File: config.mk
export PLATFORM = ihp-sg13g2
export DESIGN_NAME = control_sequencer
export DESIGN_NICKNAME = d
export VERILOG_FILES = /design/src/rtl/control_defs.sv /design/src/rtl/control_decode.sv /design/src/rtl/control_sequencer.sv
export SDC_FILE = /design/constraint.sdc
export NUM_CORES = 1
export LEC_CHECK = 0
export BUFFER_PORTS_ARGS = -buffer_cell sg13g2_buf_4
export CAP_MARGIN = 30
export CORE_UTILIZATION = 48
export CTS_CLUSTER_SIZE = 7
export DETAILED_ROUTE_END_ITERATION = 8
export PLACE_DENSITY = 0.82
export SYNTH_ARGS = -nofsm -noshare
export SYNTH_HDL_FRONTEND = slang
export SYNTH_HIERARCHICAL = 1
export SYNTH_SLANG_ARGS = --single-unit
File: constraint.sdc
create_clock -name Clock -period 1.6 [get_ports Clock]
set_input_delay 0.16 -clock Clock [delete_from_list [all_inputs] [get_ports Clock]]
set_output_delay 0.16 -clock Clock [all_outputs]
set_load 0.02 [all_outputs]
File: src/rtl/control_defs.sv
// ---------------------------------------------------------------------------
// control_defs
// Shared definitions for the phase-1 control sequencer, its decoder and the
// benches that drive it: state encodings, opcode constants, IR field
// positions and the packed strobe vector handed from decoder to top.
// ---------------------------------------------------------------------------
package control_defs;

   // Binary-encoded sequencer states.
   typedef enum logic [2:0] {
      ST_T0   = 3'd0,
      ST_T1   = 3'd1,
      ST_T2   = 3'd2,
      ST_T3   = 3'd3,
      ST_T4   = 3'd4,
      ST_T5   = 3'd5,
      ST_HALT = 3'd6
   } state_t;

   // Opcode constants: halt opcode and the top of the three-register ALU range.
   localparam logic [4:0] OPC_HALT_DEF   = 5'b11010;
   localparam logic [4:0] ALU_OP_MAX_DEF = 5'b01011;
   localparam logic [4:0] OPC_NOP        = 5'b11111;

   // IR field bit positions.
   localparam int IR_OPC_MSB = 31;
   localparam int IR_OPC_LSB = 27;
   localparam int IR_RA_MSB  = 26;
   localparam int IR_RA_LSB  = 23;
   localparam int IR_RB_MSB  = 22;
   localparam int IR_RB_LSB  = 19;
   localparam int IR_RC_MSB  = 18;
   localparam int IR_RC_LSB  = 15;

   // Every datapath strobe plus the ALU select, in one packed vector.
   typedef struct packed {
      logic       pc_out;
      logic       mar_in;
      logic       z_in;
      logic       zlo_out;
      logic       pc_in;
      logic       increment_pc;
      logic       read;
      logic       mdr_in;
      logic       mdr_out;
      logic       ir_in;
      logic       y_in;
      logic       gra;
      logic       grb;
      logic       grc;
      logic       r_in;
      logic       r_out;
      logic [4:0] alu_control;
   } strobes_t;

   localparam int       STROBE_W     = $bits(strobes_t);
   localparam strobes_t STROBES_NONE = '0;

endpackage

File: src/rtl/control_decode.sv
// ---------------------------------------------------------------------------
// control_decode
// Purely combinational map from sequencer state and opcode to the strobe
// vector. Also classifies the opcode so the top can pick the T3 successor.
// Ports:
//   state      - current sequencer state (control_defs::state_t encoding)
//   run        - Run input; gates the T0 strobes
//   opcode     - IR[31:27]
//   strobes    - packed control_defs::strobes_t vector
//   op_is_alu  - opcode lies in the three-register ALU range
//   op_is_halt - opcode is the halt opcode
// ---------------------------------------------------------------------------
module control_decode
   import control_defs::*;
#(
   parameter logic [4:0] OPC_HALT   = OPC_HALT_DEF,
   parameter logic [4:0] ALU_OP_MAX = ALU_OP_MAX_DEF
) (
   input  logic [2:0]          state,
   input  logic                run,
   input  logic [4:0]          opcode,
   output logic [STROBE_W-1:0] strobes,
   output logic                op_is_alu,
   output logic                op_is_halt
);

   strobes_t s;

   assign op_is_alu  = (opcode <= ALU_OP_MAX);
   assign op_is_halt = (opcode == OPC_HALT);

   always_comb begin
      s = STROBES_NONE;
      case (state_t'(state))
         ST_T0: begin
            // Idle T0 holds every strobe low until Run allows a fetch.
            if (run) begin
               s.pc_out = 1'b1;
               s.mar_in = 1'b1;
               s.z_in   = 1'b1;
            end
         end
         ST_T1: begin
            s.zlo_out      = 1'b1;
            s.pc_in        = 1'b1;
            s.increment_pc = 1'b1;
            s.read         = 1'b1;
            s.mdr_in       = 1'b1;
         end
         ST_T2: begin
            s.mdr_out = 1'b1;
            s.ir_in   = 1'b1;
         end
         ST_T3: begin
            // Halt and NOP opcodes decode silently.
            if (op_is_alu) begin
               s.grb   = 1'b1;
               s.r_out = 1'b1;
               s.y_in  = 1'b1;
            end
         end
         ST_T4: begin
            s.grc         = 1'b1;
            s.r_out       = 1'b1;
            s.z_in        = 1'b1;
            s.alu_control = opcode;
         end
         ST_T5: begin
            s.zlo_out = 1'b1;
            s.gra     = 1'b1;
            s.r_in    = 1'b1;
         end
         default: ;
      endcase
   end

   assign strobes = s;

endmodule

File: src/rtl/control_sequencer.sv
// ---------------------------------------------------------------------------
// control_sequencer
// Hardwired control unit for the phase-1 datapath: fetch, decode and
// three-register ALU execute, plus a sticky halt and a completed-ALU counter.
// Ports:
//   Clock, Resetn       - clock, synchronous active-low reset
//   Run                 - permits a new instruction (looked at in T0 only)
//   IR                  - instruction register (opcode in IR[31:27])
//   PCout..Yin, Gra/Grb/Grc, Rin/Rout - datapath strobes
//   ALUControl          - ALU operation select (nonzero only in T4)
//   Halted              - sticky halt flag
//   InstrCount          - completed ALU instructions, wraps at 16 bits
// ---------------------------------------------------------------------------
module control_sequencer
   import control_defs::*;
#(
   parameter logic [4:0] OPC_HALT   = OPC_HALT_DEF,
   parameter logic [4:0] ALU_OP_MAX = ALU_OP_MAX_DEF
) (
   input  logic        Clock,
   input  logic        Resetn,
   input  logic        Run,
   input  logic [31:0] IR,
   output logic        PCout,
   output logic        MARin,
   output logic        Zin,
   output logic        ZLOout,
   output logic        PCin,
   output logic        IncrementPC,
   output logic        Read,
   output logic        MDRin,
   output logic        MDRout,
   output logic        IRin,
   output logic        Yin,
   output logic [4:0]  ALUControl,
   output logic        Gra,
   output logic        Grb,
   output logic        Grc,
   output logic        Rin,
   output logic        Rout,
   output logic        Halted,
   output logic [15:0] InstrCount
);

   state_t      state_q, state_d;
   logic        halted_q, halted_d;
   logic [15:0] instr_count_q, instr_count_d;

   logic [STROBE_W-1:0] dec_strobes;
   logic                op_is_alu;
   logic                op_is_halt;
   strobes_t            s;

   // Only the opcode field steers the sequencer; register fields go elsewhere.
   logic unused_ir_fields;
   assign unused_ir_fields = ^IR[IR_RA_MSB:0];

   control_decode #(
      .OPC_HALT   (OPC_HALT),
      .ALU_OP_MAX (ALU_OP_MAX)
   ) u_decode (
      .state      (state_q),
      .run        (Run),
      .opcode     (IR[IR_OPC_MSB:IR_OPC_LSB]),
      .strobes    (dec_strobes),
      .op_is_alu  (op_is_alu),
      .op_is_halt (op_is_halt)
   );

   always_comb begin
      state_d       = state_q;
      halted_d      = halted_q;
      instr_count_d = instr_count_q;
      case (state_q)
         ST_T0: if (Run) state_d = ST_T1;
         ST_T1: state_d = ST_T2;
         ST_T2: state_d = ST_T3;
         ST_T3: begin
            if (op_is_alu) begin
               state_d = ST_T4;
            end else if (op_is_halt) begin
               state_d  = ST_HALT;
               halted_d = 1'b1;
            end else begin
               state_d = ST_T0;
            end
         end
         ST_T4: state_d = ST_T5;
         ST_T5: begin
            state_d       = ST_T0;
            instr_count_d = instr_count_q + 16'd1;
         end
         ST_HALT: state_d = ST_HALT;
         default: state_d = ST_T0;
      endcase
   end

   always_ff @(posedge Clock) begin
      if (!Resetn) begin
         state_q       <= ST_T0;
         halted_q      <= 1'b0;
         instr_count_q <= 16'd0;
      end else begin
         state_q       <= state_d;
         halted_q      <= halted_d;
         instr_count_q <= instr_count_d;
      end
   end

   // Strobes are held low for as long as Resetn is low, whatever the state.
   assign s = Resetn ? strobes_t'(dec_strobes) : STROBES_NONE;

   assign PCout       = s.pc_out;
   assign MARin       = s.mar_in;
   assign Zin         = s.z_in;
   assign ZLOout      = s.zlo_out;
   assign PCin        = s.pc_in;
   assign IncrementPC = s.increment_pc;
   assign Read        = s.read;
   assign MDRin       = s.mdr_in;
   assign MDRout      = s.mdr_out;
   assign IRin        = s.ir_in;
   assign Yin         = s.y_in;
   assign ALUControl  = s.alu_control;
   assign Gra         = s.gra;
   assign Grb         = s.grb;
   assign Grc         = s.grc;
   assign Rin         = s.r_in;
   assign Rout        = s.r_out;
   assign Halted      = halted_q;
   assign InstrCount  = instr_count_q;

endmodule
Yosys cells after proc, flatten, opt, wreduce, memory -nomap -nowiden
Index checks and enable logic that the tools add are counted.
{"block": "word_totals", "regBits": 20, "latchBits": 0, "mem_bits_rw": 0, "romBits": 0, "in_bits": 35, "output_inout_bits": 38, "wordCells": 34, "mem_count": 0}
{"block": "classes", "add_sub_neg": 1, "mul": 0, "div_mod_pow": 0, "order_cmp": 1, "eq_ne": 8, "shifts": 0, "mux": 17, "bitwise_logic": 1, "n_reduce_logical": 3}
{"op": "$mux W21", "n": 1}
{"op": "$pmux W3 S6", "n": 1}
{"op": "$add A16 B1 Y16 const B", "n": 1}
{"op": "$mux W3", "n": 4}
{"op": "$eq A3 B3 Y1 const B", "n": 3}
{"op": "$eq A3 B2 Y1 const B", "n": 2}
{"op": "$eq A5 B5 Y1 const B", "n": 1}
{"op": "$le A5 B4 Y1 const B", "n": 1}
{"op": "$mux W1", "n": 5}
{"op": "$mux W5", "n": 1}
{"op": "$mux W2", "n": 2}
{"op": "$mux W4", "n": 1}
{"op": "$pmux W1 S2", "n": 2}
{"op": "$eq A3 B1 Y1 const B", "n": 1}
{"op": "$logic_not A3 Y1", "n": 1}
{"op": "$reduce_and A3 Y1", "n": 1}
{"op": "$ne A2 B2 Y1 const B", "n": 1}
{"op": "$reduce_or A2 Y1", "n": 1}
{"op": "$not A1 Y1", "n": 1}

Depth between registers and ports, before layout
Gate-level depths: netlist (run 1).
{"block": "depth", "depth_word": 4, "ltp_mapped": 6, "ltp_nobuf": 6}

By module
Netlist (run 1), hierarchy kept.
{"module": "control_sequencer", "instances": 1, "cells_each": 135, "area_per_inst_um2": 2102.9, "seq_area_each_um2": 979.8}
{"module": "control_decode", "instances": 1, "cells_each": 29, "area_per_inst_um2": 268.5, "seq_area_each_um2": 0.0}

Least setup slack after synthesis (run 1)
No wires, ideal clock.
{"block": "synth_timing", "path_type": "reg2reg", "from": "reg state_q[2]", "to": "reg instr_count_q[15] (netlist: InstrCount[15])", "setup_time_ns": 0.122, "t_arrival_ns": 1.036, "required_time_ns": 1.478, "path_slack_ns": 0.442, "stages_incl_launch_ff": 7, "n_path_buf": 2, "period_less_slack_ns": 1.158, "path_cell_list": "dfrbpq_1 nand3b_1 buf_4 or3_1 buf_4 nor4_2 mux2_1"}
{"block": "synth_via", "elab_chain_len": 1}
{"element": "start, declared", "line_no": "control_sequencer.sv:45", "text": "state_t state_q, state_d;"}
{"element": "start signal, assigned", "line_no": "control_sequencer.sv:104", "text": "state_q <= state_d;"}
{"element": "$eq A3 B3 Y1", "line_no": "control_sequencer.sv:74", "text": "case (state_q)"}
{"element": "end signal, assigned", "line_no": "control_sequencer.sv:106", "text": "instr_count_q <= instr_count_d;"}
{"element": "end, declared", "line_no": "control_sequencer.sv:47", "text": "logic [15:0] instr_count_q, instr_count_d;"}
Every way passes these cells.
A chain may end at the register's enable or synchronous reset.

Final worst setup path (run 1)
{"block": "layout_timing", "from": "reg state_q[1]", "to": "out Rout"}
{"block": "layout_via", "elab_chain_len": 3, "word_cells_on_any_way": 4, "classes_between": "eq/ne (2); mux (2)"}
{"element": "$eq A3 B3 Y1 or $eq A3 B2 Y1 (tied branches)", "line_no": "control_decode.sv:34", "text": "case (state_t'(state))"}
{"element": "$pmux W1 S2 (*)", "line_no": "control_decode.sv:34"}
{"element": "via dec_strobes[5]", "line_no": "control_sequencer.sv:49", "text": "logic [STROBE_W-1:0] dec_strobes;"}
{"element": "$mux W21 (*)", "line_no": "control_sequencer.sv:111", "text": "assign s = Resetn ? strobes_t'(dec_strobes) : STROBES_NONE;"}
{"element": "end, declared", "line_no": "control_sequencer.sv:40", "text": "output logic Rout,"}
The timed path passes the listed nets; every way through them passes the cells marked *.

==> results.json, run 1 <==
{
  "status": "finished, final reports clean",
  "die_x_um": 105,
  "r2r_setup_slack_ns": 0.34,
  "viasPerCell": 5.25,
  "gp_congestion": 0.479,
  "final_nets": 268,
  "syn_area_um2": 2370,
  "track_usage": 0.0633,
  "hpwlAfterDp_um": 3970,
  "detail-route-antenna-nets": 0,
  "antenna_found_initial": 0,
  "seq_area_frac_synth": 0.413,
  "power.density_nw_per_um2": 311,
  "cts_setup_buffers": 0,
  "required_ns": 1.44,
  "min_path_cells": 3,
  "cts_tree": "built",
  "postLayoutCoreUtil": 0.677,
  "hold_class": "in -> reg",
  "clk_pin_slew_ns": 0.04,
  "wl_um": 4730,
  "core-area_um2": 4740,
  "synthCells": 164,
  "clock_skew_ns": 0.00375,
  "ios": 73,
  "die-area_um2": 11100,
  "holdPathEnd": "state_q[1]$_SDFFE_PN0P_",
  "endpoint_kind": "output pin",
  "portBuffers": 45,
  "criticalPathCategory": "reg -> out",
  "worst_slack_ns": 0.295,
  "rows": 18,
  "synth_area_per_cell_um2": 14.5,
  "r2r_end": "InstrCount[6]$_SDFFE_PN0P_",
  "cts_buffers": 5,
  "cts-root-buf": "buf_4",
  "cts_sinks": 20,
  "cap_viol_max_count": 0,
  "worst_ep_arrival_time_ns": 1.15,
  "syn_to_final_growth_pct": 35.2,
  "firstDrtPassIters": 4,
  "period_share": 0.816,
  "die_h_um": 105,
  "tightest_slew_ns": 0.242,
  "final-hold-violation-count": 0,
  "setup_tns_ns": 0,
  "synth.yosys.warnings": 4,
  "layout_min_cycle_time_ns": 1.31,
  "drv_fanout": 0,
  "hold_buffers": 0,
  "fmax_mhz": 766,
  "insertion_delay_ns": 0.19,
  "cts.path.max_buffers": 2,
  "num_antenna_cells": 0,
  "initial_core_util": 0.501,
  "reg2reg_depth": 5,
  "grt_pass1_vias": 1231,
  "grt_max_degree": 8,
  "rsz0062_at_grt": "no",
  "synth_cell_type_count": 29,
  "postCtsResizedCells": 0,
  "layout-drive-gt1-share": 0.247,
  "min-delay-start": "Resetn",
  "num_tap_cells": 0,
  "drc_errors": 0,
  "grt_first_pass_wirelength_um": 7710,
  "drt-wirelength-per-cell_um": 20.5,
  "place_ws_ns": 0.355,
  "drtIter0Drc": 43,
  "ys.flop_type": "dfrbpq_1",
  "worstReg2RegStart": "state_q[0]$_SDFFE_PN0P_",
  "peakVddDrop_v": 0.00377,
  "h-tree-depth": 2,
  "p_leak_nw": 117,
  "max-slew-margin-rel": 0.904,
  "overflow": 0,
  "vias": 1212,
  "cp-start-kind": "register",
  "finalSetupViolCount": 0,
  "report.final.slew_viol_count": 0,
  "ys_ff_latch": 20,
  "path_max_fanout": 7
}
-- how the worst max path moves through the flow --
stage	startpoint	endpoint	slack, ns	cells after the start
finish	state_q[1]$_SDFFE_PN0P_	Rout	0.29	6
global route	state_q[1]$_SDFFE_PN0P_	Rout	0.22	6
CTS	state_q[1]$_SDFFE_PN0P_	Rout	0.30	6
detailed placement	state_q[0]$_SDFFE_PN0P_	InstrCount[6]$_SDFFE_PN0P_	0.35	5
global placement	state_q[0]$_SDFFE_PN0P_	InstrCount[15]$_SDFFE_PN0P_	0.40	4
floorplan	state_q[2]$_SDFFE_PN0P_	InstrCount[15]$_SDFFE_PN0P_	0.44	6
-- flip-flops by register name (all words and copies together), names as in the netlist --
name,cells
InstrCount,16
state_q,3
Halted,1
-- critical path, cell delays in order (launching register included) --
cell and delay [ns]:
dfrbpq_1 0.24, buf_1 0.16, nor2b_2 0.14, and3_1 0.15
or2_1 0.08, and2_1 0.10, buf_4 0.11
-- cell usage after synthesis, types with 3 or more instances --
library cell | instances | area share
buf_1 | 11 | 0.034
nor2b_1 | 3 | 0.011
o21ai_1 | 7 | 0.027
xnor2_1 | 6 | 0.037
dfrbpq_1 | 20 | 0.41
nand2_1 | 6 | 0.018
a21oi_1 | 7 | 0.027
inv_1 | 10 | 0.023
nor4_1 | 3 | 0.014
mux2_1 | 5 | 0.038
nor3_1 | 7 | 0.027
nor2_1 | 17 | 0.052
and2_1 | 35 | 0.13
nand3b_1 | 6 | 0.032
-- logic make-up after synthesis --
group | after synthesis | share of synthesized area
and+or+nand+nor | 93 | 0.376
buffers and inverters | 24 | 0.0735
DFF | 20 | 0.413
AOI/OAI and AO/OA | 15 | 0.0597
xor gates and xnor gates | 6 | 0.0367
muxes | 5 | 0.0383
other | 1 | 0.00306
-- where the power goes --
part	switching (mW)	internal (mW)
Clock	0.105	0.115
Sequential	0.00484	0.681
Combinational	0.0489	0.0439
Total	0.159	0.839
-- placed cells by master, fill, tap and decap left out, types with 7 or more instances in the layout --
| master | Yosys | layout |
|---|---|---|
| a21oi_1 | 7 | 7 |
| and2_1 | 35 | 35 |
| buf_1 | 11 | 11 |
| buf_4 | 2 | 50 |
| dfrbpq_1 | 20 | 20 |
| inv_1 | 10 | 10 |
| nor2_1 | 17 | 17 |
| nor3_1 | 7 | 7 |
| o21ai_1 | 7 | 7 |
| tiehi | 1 | 20 |
-- metrics by stage --
step / instances / hold WS (ns) / instance area [um^2] / power, mW
3_5_place_dp: 226 / 0.336 / 3130 / 0.786
3_3_place_gp: 226 / 0.320 / 3130 / 0.783
6_report: 231 / 0.179 / 3210 / 0.998
2_1_floorplan: 183 / 0.317 / 2510 / 0.747
5_1_grt: 231 / 0.182 / 3210 / 1.03
4_1_cts: 231 / 0.177 / 3210 / 1.01
-- per-layer routing --
| layer | routed length [um] | GRT usage | up-vias |
|---|---|---|---|
| Metal5 | 0 | 0 | - |
| Metal4 | 33 | 0 | 0 |
| Metal3 | 1840 | 0.0848 | 10 |
| Metal2 | 2860 | 0.181 | 535 |
| Metal1 | - | - | 667 |
-- final cells by class --
| type | instances | area [um^2] |
|---|---|---|
| inverter | 11 | 65.3 |
| tie | 20 | 145 |
| sequential | 20 | 980 |
| fill | 242 | 1530 |
| multi-input combinational | 119 | 1210 |
| timing repair buffer | 56 | 733 |
| clock buffer | 5 | 72.6 |
Note: power is estimated with default switching activity, not from simulation.
==> run 2: changes to the inputs <==
Settings changed: CORE_UTILIZATION 48 to 43, PLACE_DENSITY 0.82 to 0.77.
Clock period 1.6 ns to 1.2 ns, I/O delays scaled along.
==> run 2 against run 1 <==
Against the previous run: critical endpoint is now InstrCount[8]$_SDFFE_PN0P_; combinational power grew 43%; hold slack lost 0.00063 ns; critical path depth shrank 2; routed wire length shrank 4.6%; sequential share of layout area shrank 0.67 points; die area grew 7.7%; largest power group unchanged; sequential power grew 33%; flip-flop and latch count is the same; final area grew 2.4%; power grew 34%; global-route usage shrank 0.83 points; non-clock buffer count grew 4.
==> results.json, run 2 (same netlist as run 1, synthesis figures left out) <==
{
  "clock_skew_ns": 0.00333,
  "cap_viol_max_count": 0,
  "place_ws_ns": 0.0705,
  "insertion_delay_ns": 0.19,
  "holdWs_ns": 0.179,
  "clk_pin_slew_ns": 0.04,
  "overflow": 0,
  "syn_to_final_growth_pct": 38.5,
  "final_nets": 272,
  "final_common_cell": "buf_4",
  "die_x_um": 109,
  "drc_errors": 0,
  "startpoint": "InstrCount[4]$_SDFFE_PN0P_",
  "worst-path-buf-inv": 0,
  "grt_first_pass_wirelength_um": 7250,
  "required_ns": 1.25,
  "num_tap_cells": 0,
  "cp_top_family": "simple AND/OR/NAND/NOR gates",
  "cts-root-buf": "buf_4",
  "cts_tree": "built",
  "grt_pass1_vias": 1214,
  "worst_slack_ns": 0.0705,
  "endpoint_kind": "register",
  "hpwlAfterDp_um": 3570,
  "cp-start-kind": "register",
  "wl_um": 4510,
  "fmax_mhz": 885,
  "criticalPathCategory": "reg -> reg",
  "vias": 1201,
  "worstReg2RegStart": "InstrCount[4]$_SDFFE_PN0P_",
  "cts_buffers": 5,
  "track_usage": 0.0550,
  "path_cells": "nand4_1 > nor4_2 > nand3b_1 > a21oi_1",
  "drtIter0Drc": 57,
  "finalSetupViolCount": 0,
  "cts.path.max_buffers": 2,
  "max-slew-margin-rel": 0.907,
  "initial_core_util": 0.447,
  "path_max_fanout": 5,
  "detail-route-antenna-nets": 0,
  "period_share": 0.941,
  "core-area_um2": 5310,
  "metal2_length_um": 2260,
  "firstDrtPassIters": 4,
  "cp_slowest_cell": "nor4_2",
  "die_h_um": 109,
  "die-area_um2": 11900,
  "layout-drive-gt1-share": 0.294,
  "status": "finished, final reports clean",
  "antenna_found_initial": 0,
  "power.density_nw_per_um2": 408,
  "grt_max_degree": 9,
  "p_leak_nw": 141,
  "worst_ep_arrival_time_ns": 1.18,
  "drt-wirelength-per-cell_um": 19.2,
  "h-tree-depth": 2,
  "cts_sinks": 20,
  "cp_slowest_stage_delay_ns": 0.27,
  "ios": 73,
  "tightest_slew_ns": 0.233,
  "report.final.slew_viol_count": 0,
  "gp_congestion": 0.523,
  "dr_wl_metal4_um": 48,
  "rows": 19,
  "min_path_cells": 3,
  "layout_common_cells": "50 x buf_4, 34 x and2_1, 20 x tiehi",
  "hold_class": "in -> reg",
  "portBuffers": 45,
  "largest_reg_flops": 16,
  "min-delay-start": "Run",
  "reg2reg_depth": 4,
  "layout_min_cycle_time_ns": 1.13,
  "drv_fanout": 0,
  "viasPerCell": 5.11,
  "cp.depth": 4,
  "num_antenna_cells": 0,
  "final-hold-violation-count": 0,
  "peakVddDrop_v": 0.00550,
  "route.metal3.wl_um": 2200
}
[run 2: through the flow]
step | std cells | utilization | cell area, um^2 | total power [mW] | setup TNS [ns]
after global placement | 228 | 0.593 | 3150 | 1.05 | 0
after floorplan | 183 | - | 2510 | 0.996 | 0
final | 235 | 0.619 | 3280 | 1.34 | 0
after global routing | 235 | 0.619 | 3280 | 1.38 | -0.0340
after CTS | 234 | 0.609 | 3230 | 1.34 | 0
after detailed placement | 228 | 0.593 | 3150 | 1.05 | 0
[run 2: power by group]
group | total (mW) | internal, mW | switching, mW
Clock | 0.297 | 0.153 | 0.144
Combinational | 0.133 | 0.0638 | 0.0689
Sequential | 0.909 | 0.908 | 0.00174
[run 2: layout make-up]
class / instances / area [um^2]
fillers: 311 / 2020
multi-input cells: 119 / 1230
flip-flops and latches: 20 / 982
repair buffers: 60 / 787
tie cells: 20 / 145
clock buffers: 5 / 72.6
inverters: 11 / 65.3
[run 2: worst paths after layout]
path	to	slack [ns]
setup / recovery	InstrCount[8]$_SDFFE_PN0P_	0.07
hold / removal	state_q[0]$_SDFFE_PN0P_	0.18
setup reg to reg	InstrCount[8]$_SDFFE_PN0P_	0.07
hold reg to reg	Halted$_SDFFE_PN0P_	0.34
[run 2: repair_timing]
| action | 4_1_cts | 5_1_grt |
|---|---|---|
| gates resized for setup | 2 | 11 |
| hold buffers | 0 | 0 |
| setup buffers | 1 | 1 |
| pin swaps | 1 | 3 |
| endpoints found under the setup margin | 8 | 20 |
[run 2: per-layer routing]
| layer | global-route usage | vias up | part of all wire |
|---|---|---|---|
| Metal1 | - | 670 | - |
| Metal2 | 0.131 | 520 | 0.50 |
| Metal5 | 0 | - | 0 |
| Metal3 | 0.0939 | 11 | 0.49 |
| Metal4 | 0 | 0 | 0.011 |
[run 2: worst register-to-register path: stages (launching register included)]
cell and delay, ns:
dfrbpq_1 0.23, nand4_1 0.21, nor4_2 0.27, nand3b_1 0.15, a21oi_1 0.12
==> run 3: changes to the inputs <==
Settings changed: CORE_UTILIZATION 43 to 41, PLACE_DENSITY 0.77 to 0.76, SYNTH_HIERARCHICAL 1 to not set.
==> run 3 against run 2 <==
Against the previous run: final area down 8.2%; clock power up 1%; utilization increased by 0.11 points; largest cell class unchanged; area after synthesis is 10% lower; largest power group unchanged; critical path depth is 1 higher; synthesized cell count is 18% lower; power fell by 1.2%; clock-buffer cell count stayed put; clock skew barely moved; critical endpoint is now Rout.
==> results.json, run 3 <==
{
  "synth_commonest_cells": "20 x dfrbpq_1, 16 x nor2_1, 11 x a21oi_1, 10 x buf_1",
  "ios": 73,
  "grt_first_pass_wirelength_um": 7440,
  "cts_sinks": 20,
  "grt_pass1_vias": 1175,
  "die_h_um": 107,
  "period_share": 0.949,
  "power.density_nw_per_um2": 439,
  "worst-path-buf-inv": 2,
  "p_leak_nw": 136,
  "seq_area_frac_synth": 0.460,
  "finalSetupViolCount": 0,
  "tightest_slew_ns": 0.283,
  "status": "finished, final reports clean",
  "largest_reg_flops": 16,
  "clk_pin_slew_ns": 0.04,
  "path_max_fanout": 6,
  "hold_class": "in -> reg",
  "syn_area_um2": 2130,
  "drv_fanout": 0,
  "layout_common_cells": "51 x buf_4, 20 x dfrbpq_1, 20 x tiehi",
  "die_x_um": 107,
  "final_nets": 244,
  "viasPerCell": 5.35,
  "synth_cell_type_count": 30,
  "required_ns": 1.08,
  "layout-drive-gt1-share": 0.300,
  "holdWs_ns": 0.114,
  "fmax_mhz": 878,
  "postLayoutCoreUtil": 0.620,
  "wl_um": 4630,
  "detail-route-antenna-nets": 0,
  "insertion_delay_ns": 0.19,
  "portBuffers": 45,
  "regArea_um2": 980,
  "core-area_um2": 4870,
  "report.final.slew_viol_count": 0,
  "num_antenna_cells": 0,
  "cp_slowest_stage_delay_ns": 0.22,
  "synthTopCellsByArea": "dfrbpq_1 46%, nor2_1 5.4%, a21oi_1 4.7%",
  "hold_buffers": 0,
  "cts.path.max_buffers": 2,
  "multi_input_area_um2": 989,
  "track_usage": 0.0596,
  "endpoint_kind": "output pin",
  "path_cells": "buf_1 > nor2_2 > and4_2 > or2_1 > buf_4",
  "cp_top_family": "simple AND/OR/NAND/NOR gates",
  "initial_core_util": 0.438,
  "final_common_cell": "buf_4",
  "firstDrtPassIters": 4,
  "yosysMostFrequentCell": "dfrbpq_1",
  "drc_errors": 0,
  "hpwlAfterDp_um": 3800,
  "gp_congestion": 0.494,
  "synth_area_per_cell_um2": 15.8,
  "cts_tree": "built",
  "layout_min_cycle_time_ns": 1.14,
  "fill_cells": 260,
  "overflow": 0,
  "max-slew-margin-rel": 0.887,
  "final-hold-violation-count": 0,
  "setup_tns_ns": 0,
  "criticalPathCategory": "reg -> out",
  "rows": 18,
  "drt-wirelength-per-cell_um": 22.4,
  "peakVddDrop_v": 0.00468,
  "grt_max_degree": 9,
  "cp_slowest_cell": "and4_2",
  "num_tap_cells": 0,
  "cts-root-buf": "buf_4",
  "cap_viol_max_count": 0,
  "h-tree-depth": 2,
  "clock_skew_ns": 0.00328,
  "ys.flop_type": "dfrbpq_1",
  "total_power_mw": 1.32,
  "vias": 1107,
  "ys_ff_latch": 20,
  "antenna_found_initial": 0,
  "synth.yosys.warnings": 1,
  "worst_ep_arrival_time_ns": 1.02,
  "cts_buffers": 5,
  "die-area_um2": 11500,
  "drtIter0Drc": 53,
  "synthCells": 135,
  "cp-start-kind": "register",
  "syn_to_final_growth_pct": 41.4,
  "yosys.area.top_type": "dfrbpq_1",
  "synth_top_area_frac": 0.460
}
==> run 3: changes by cell type after synthesis, sizes merged, moves of 4 or more <==
cell / previous run / this run
and2: 35 / 9
nand3: 1 / 5
nand3b: 6 / 2
nor3: 8 / 4
==> run 3: path summary, 6_finish.rpt <==
check                                             start                          end  slack [ns]  depth (start not counted)
worst min-delay path                             Resetn      state_q[1]$_SDFFE_PN0P_        0.11                          3
worst min register to register      Halted$_SDFFE_PN0P_          Halted$_SDFFE_PN0P_        0.31                          2
worst max-delay path            state_q[2]$_SDFFE_PN0P_                         Rout        0.06                          5
worst max register to register  state_q[2]$_SDFFE_PN0P_  InstrCount[10]$_SDFFE_PN0P_        0.07                          5
==> run 3: area by class of cell <==
cell class | instances | share of cell area
Timing Repair Buffer | 61 | 0.259
Clock buffer | 5 | 0.0241
Sequential cell | 20 | 0.325
Multi-Input combinational cell | 92 | 0.328
Tie cell | 20 | 0.0481
Inverter | 9 | 0.0162
==> run 3: what timing repair did <==
item,4_1_cts,5_1_grt
setup buffers,2,2
setup endpoints to repair,4,18
gates resized for setup,1,3
pin swaps,1,1
==> run 3: logic make-up (layout without fill, tap and decap cells) <==
group	Yosys count	in the layout	synth area share
multiplexers	2	2	0.0170
XOR/XNOR	7	7	0.0477
flip-flops	20	20	0.460
other	1	20	0.00340
AO/OA/AOI/OAI	21	21	0.0911
buffers and inverters	22	75	0.0817
AND/OR/NAND/NOR	62	62	0.300
==> run 3: metrics by stage <==
stage	instance area (um^2)	setup WS [ns]	instances
3_5_place_dp	2880	-0.0102	198
2_1_floorplan	2270	0.125	154
5_1_grt	3020	-0.00971	207
4_1_cts	2980	0.0000461	205
6_report	3020	0.0608	207
3_3_place_gp	2880	0.0542	198
==> run 3: worst register-to-register path, stage delays in order, from the launching register on <==
cell and delay, ns:
dfrbpq_1 0.20, nand3b_1 0.14, buf_4 0.12, nor4_2 0.28
nand4_1 0.18, a21oi_1 0.10
==> run 3: power by group <==
part | total [mW] | internal [mW] | switching (mW)
clock network | 0.301 | 0.153 | 0.148
registers | 0.910 | 0.908 | 0.00198
logic | 0.112 | 0.0494 | 0.0630
==> run 3: routing by layer <==
| layer | global-route usage | wire length [um] |
|---|---|---|
| Metal2 | 0.155 | 2530 |
| Metal3 | 0.0912 | 2090 |
| Metal4 | 0 | 9 |
| Metal5 | 0 | 0 |
